**config.mk**
```make
export PLATFORM = ihp-sg13g2
export DESIGN_NAME = ifetch_queue
export DESIGN_NICKNAME = d
export VERILOG_FILES = /design/src/rtl/ifetch_queue.sv
export SDC_FILE = /design/constraint.sdc
export NUM_CORES = 1
export LEC_CHECK = 0
export ABC_CLOCK_PERIOD_IN_PS = 2400
export BUFFER_PORTS_ARGS = -buffer_cell sg13g2_buf_2
export CAP_MARGIN = 20
export CORE_UTILIZATION = 50
export CTS_BUF_LIST = sg13g2_buf_4 sg13g2_buf_8
export DETAILED_ROUTE_END_ITERATION = 12
export PLACE_DENSITY = 0.79
export SETUP_SLACK_MARGIN = 0.15
export SLEW_MARGIN = 30
export SYNTH_ARGS = -nofsm -noshare
export SYNTH_HDL_FRONTEND = slang
export SYNTH_SLANG_ARGS = --single-unit
```
**constraint.sdc**
```tcl
create_clock -name clk -period 2.4 [get_ports clk]
set_input_delay 0.48 -clock clk [delete_from_list [all_inputs] [get_ports clk]]
set_output_delay 0.48 -clock clk [all_outputs]
set_load 0.05 [all_outputs]
```
**src/rtl/ifetch_queue.sv**
```systemverilog
// Instruction-fetch front end: sequential PC generation, handshaked imem requests,
// and an in-order DEPTH-entry queue of returned words with redirect flush.
module ifetch_queue #(
  parameter int          DEPTH    = 4,
  parameter logic [31:0] RESET_PC = 32'h0000_0000
) (
  input  logic        clk,
  input  logic        rst_n,
  output logic        imem_req,
  output logic [31:0] imem_addr,
  input  logic        imem_gnt,
  input  logic        imem_rvalid,
  input  logic [31:0] imem_rdata,
  input  logic        redirect,
  input  logic [31:0] redirect_pc,
  output logic        instr_valid,
  output logic [31:0] instr,
  output logic [31:0] instr_pc,
  output logic [31:0] instr_pc4,
  input  logic        instr_ready
);

  localparam int PW = $clog2(DEPTH);
  localparam int CW = $clog2(DEPTH + 1);

  logic [PW-1:0]    head, tail, fill_idx;
  logic [CW-1:0]    alloc_cnt, fill_cnt, drop_cnt, unfilled;
  logic [CW:0]      credit;
  logic [DEPTH-1:0] filled;
  logic [31:0]      pc_q   [DEPTH];
  logic [31:0]      data_q [DEPTH];
  logic [31:0]      fetch_pc;
  logic             run;
  logic             grant, pop, outstanding, rsp_taken, drop_rsp, fill;
  logic             unused_bits;

  assign unused_bits = ^redirect_pc[1:0];

  // Dropped responses still occupy credit, so outstanding requests never exceed DEPTH.
  assign credit      = {1'b0, alloc_cnt} + {1'b0, drop_cnt};
  assign unfilled    = alloc_cnt - fill_cnt;
  assign imem_req    = run && !redirect && (credit < (CW+1)'(DEPTH));
  assign imem_addr   = fetch_pc;
  assign grant       = imem_req && imem_gnt;

  assign instr_valid = filled[head] && !redirect;
  assign pop         = instr_valid && instr_ready;
  assign instr       = filled[head] ? data_q[head]         : 32'h0;
  assign instr_pc    = filled[head] ? pc_q[head]           : 32'h0;
  assign instr_pc4   = filled[head] ? pc_q[head] + 32'd4   : 32'h0;

  // Responses are in order: stale ones (drop_cnt) drain before any new slot fills.
  assign outstanding = (unfilled != '0) || (drop_cnt != '0);
  assign rsp_taken   = imem_rvalid && outstanding;
  assign drop_rsp    = imem_rvalid && (drop_cnt != '0);
  assign fill        = imem_rvalid && (drop_cnt == '0) && (unfilled != '0);
  assign fill_idx    = PW'(head + fill_cnt[PW-1:0]);

  always_ff @(posedge clk or negedge rst_n) begin
    if (!rst_n) begin
      run       <= 1'b0;
      fetch_pc  <= RESET_PC;
      head      <= '0;
      tail      <= '0;
      alloc_cnt <= '0;
      fill_cnt  <= '0;
      drop_cnt  <= '0;
      filled    <= '0;
    end else begin
      run <= 1'b1;
      if (redirect) begin
        head      <= '0;
        tail      <= '0;
        alloc_cnt <= '0;
        fill_cnt  <= '0;
        filled    <= '0;
        fetch_pc  <= {redirect_pc[31:2], 2'b00};
        drop_cnt  <= drop_cnt + unfilled - CW'(rsp_taken);
      end else begin
        if (grant) begin
          tail         <= PW'(tail + PW'(1));
          fetch_pc     <= fetch_pc + 32'd4;
          filled[tail] <= 1'b0;
        end
        if (fill) filled[fill_idx] <= 1'b1;
        if (pop) begin
          head         <= PW'(head + PW'(1));
          filled[head] <= 1'b0;
        end
        alloc_cnt <= alloc_cnt + CW'(grant) - CW'(pop);
        fill_cnt  <= fill_cnt + CW'(fill) - CW'(pop);
        drop_cnt  <= drop_cnt - CW'(drop_rsp);
      end
    end
  end

  always_ff @(posedge clk) begin
    if (grant) pc_q[tail]       <= fetch_pc;
    if (fill)  data_q[fill_idx] <= imem_rdata;
  end

`ifndef SYNTHESIS
  rvalid_expected: assert property (@(posedge clk) disable iff (!rst_n)
    imem_rvalid |-> outstanding)
    else $error("imem_rvalid with no request outstanding");
`endif

endmodule

```
==> impl_metrics.tcl <==
set metrics [dict create \
    die_y_um 269 \
    required_ns 1.92 \
    drv_fanout 0 \
    grt_max_degree 9 \
    fin_util 0.613 \
    reg2reg_slack_ns 0.40 \
    route.vias.total 10500 \
    syn2layout_area_growth_pct 20.3 \
    ios 200 \
    die-area_um2 72600 \
    route.metal4.wl_um 919 \
    layout-drive-gt1-share 0.190 \
    grtUsageTotal 0.0922 \
    final_cells 1775 \
    synth-seq-area-share 0.528 \
    r2r_start "head[1]$_DFFE_PN0P_" \
    cap_violations 0 \
    yosysMostFrequentCell "dfrbpq_1" \
    critPathCaptureType "output port" \
    critical_path.max_fanout 6 \
    drc_errors 0 \
    route.metal3.wl_mm 22.6 \
    cts_buffers 47 \
    startpoint "head[1]$_DFFE_PN0P_" \
    dpl.hpwl_mm 40.0 \
    hold_buffers 0 \
    dp_cells 1688 \
    wirelength_mm 52.2 \
    p_leak_nw 1530 \
    slew-limit-headroom 0.808 \
    ys_types 37 \
    overflow 0 \
    path_class "flip-flop to output port" \
    violations "setup timing" \
    tightest_slew_ns 0.481 \
    status "finished with violations" \
    ant_nets 0 \
    min_period_ns 2.47 \
    fin_nets 1842 \
    cts_buffer_depth 3 \
    synth_area_leaders "dfrbpq_1 53%, mux2_1 16%, mux4_1 8.7%" \
    yosysTopAreaCellShare 0.528 \
    tritoncts "done" \
    htreeDepth 3 \
    slew_violations 0 \
    cp_cell_sequence "buf_8, mux4_1, and4_1, and4_2, buf_8, buf_1, nand4_1, xor2_1, nor2_2, buf_8" \
    cts_sinks 296 \
    min_path_cells 2 \
    critPathMaxStageDelay_ns 0.28 \
    root_buffer "buf_8" \
    hold_end "pc_q[0][24]$_DFFE_PP_" \
    grt_pass1_wl_mm 79.6 \
    critical-path-slowest-cell "and4_2" \
    min_from "pc_q[0][24]$_DFFE_PP_" \
    timing.hold.ws_ns 0.285 \
    finalCritPeriodShare 1.03 \
    num_rows 61 \
    drt_iter0_markers 448 \
    synth_top_area_cell "dfrbpq_1" \
    initial_utilization 0.510 \
    taps 0 \
    hold_path_class "flip-flop to flip-flop" \
    finalWorstSetupSlack_ns -0.0657 \
    reg2reg_to "data_q[0][8]$_DFFE_PP_" \
    wl_metal2_mm 28.6 \
    yosysWarningCount 1 \
    p_per_area_nw_per_um2 400 \
    clkTransAtPathRegs_ns 0.03 \
    fillers 2608 \
    cpMostUsedCell "buf_8" \
    grt_pass1_vias 11100 \
    clock_skew_ns 0.00859 \
    clk_latency_ns 0.29 \
    rsz0062_at_grt "yes" \
    portBuffers 191 \
    ys_ff_latch 296 \
    die_x_um 269 \
    synth.cell_area_um2 27500 \
    avgSynthCellArea_um2 22.5 \
    antenna_found_initial 0 \
    finalSetupViolations 9 \
    place_congestion 0.513 \
    rr_worst_depth 8 \
    core_um2 53900 \
    ir_drop_mv 7.05 \
    start_kind "flip-flop" \
    avgRoutedWirePerCell_um 29.4 \
    diodes 0 \
    vias_per_cell 5.90 \
    first_pass_iters 4 \
    synth_flop_cell "dfrbpq_1" \
    hold_viol 0 \
    netlist_instances 1219 \
    synth_commonest_cells "296 x dfrbpq_1, 242 x mux2_1, 74 x and2_1" \
    worst_ep_arrival_time_ns 1.99 \
    fmax_mhz 406 \
]
==> area by class of cell <==
class | instances | area, um^2 | area share
Tie cell | 255 | 1850 | 0.0560
Multi-Input combinational cell | 780 | 11500 | 0.348
Timing Repair Buffer | 372 | 3900 | 0.118
Clock buffer | 49 | 1160 | 0.0350
Sequential cell | 296 | 14500 | 0.439
Inverter | 20 | 109 | 0.00329
Clock inverter | 3 | 29.0 | 0.000879
==> stage by stage <==
stage               worst slack [ns]  setup TNS, ns  cell area, um^2  power (mW)
finish                       -0.0657         -0.238            33000        13.2
floorplan                      0.259              0            29300        9.80
global placement              0.0500              0            30800        10.3
CTS                         -0.00432       -0.00488            32700        13.2
detailed placement         -0.000550      -0.000550            30800        10.4
global route                  -0.173          -2.10            33000        13.7
==> metal layers <==
| layer | part of all wire | global-route usage | vias to the layer above |
|---|---|---|---|
| Metal1 | - | - | 5470 |
| Metal2 | 0.55 | 0.231 | 4819 |
| Metal3 | 0.43 | 0.145 | 185 |
| Metal4 | 0.018 | 0.00213 | 2 |
| Metal5 | 0.000019 | 0 | - |
==> worst max-delay path, delay by kind of cell, from the launching register on <==
kind	cells	cell delay (ns)
xor+xnor	1	0.14
flops	1	0.27
simple gates	4	0.69
mux	1	0.21
buf+inv	4	0.39
==> state kept, by name (all words and copies together) (netlist names) <==
| register | count |
|---|---|
| imem_addr | 30 |
| tail | 2 |
| drop_cnt | 3 |
| fill_cnt | 3 |
| pc_q | 120 |
| data_q | 128 |
| head | 2 |
| run | 1 |
| alloc_cnt | 3 |
| filled | 4 |
==> report_power, final <==
| part | switching [mW] | internal (mW) | total (mW) |
|---|---|---|---|
| logic | 1.12 | 1.22 | 2.34 |
| clock network | 1.23 | 1.52 | 2.74 |
| registers | 0.329 | 7.80 | 8.13 |
==> how the worst max path moves through the flow <==
stage                     to  slack, ns  depth (start not counted)
2_1_floorplan  instr_pc4[18]       0.26                         11
3_3_place_gp       instr[11]       0.05                          7
3_5_place_dp        instr[7]    -0.0006                          7
4_1_cts        instr_pc4[22]     -0.004                         10
5_1_grt        instr_pc4[22]      -0.17                         10
6_report       instr_pc4[22]      -0.07                         10
==> what timing repair did <==
action | in CTS | in global routing
resized for setup | 90 | 38
endpoints found under the hold margin | 0 | 0
setup endpoints to repair | 87 | 69
pin swaps | 15 | 16
setup buffers | 25 | 10
==> cell usage in the layout (no fill, tap or decap), drive strengths merged, types with 9 or more instances in the layout <==
cell | synthesis | final
buf | 121 | 421
dfrbpq | 296 | 296
tiehi | 1 | 249
mux2 | 242 | 242
and2 | 75 | 75
nand2 | 70 | 70
mux4 | 63 | 63
nor2 | 62 | 62
o21ai | 53 | 53
nand3 | 38 | 38
xnor2 | 30 | 30
inv | 20 | 23
xor2 | 22 | 22
nor3 | 20 | 20
nand4 | 17 | 17
a21oi | 15 | 15
nor2b | 13 | 13
a21o | 11 | 11
and4 | 11 | 11
nand2b | 9 | 9
==> kinds of logic after synthesis <==
group                  Yosys count  synth area share
XOR/XNOR                        52            0.0275
buffers and inverters          141            0.0567
AND/OR/NAND/NOR                330             0.106
AO/OA/AOI/OAI                   93            0.0339
other                            2          0.000528
multiplexers                   305             0.247
flip-flops                     296             0.528
(Power assumes the default switching activity.)
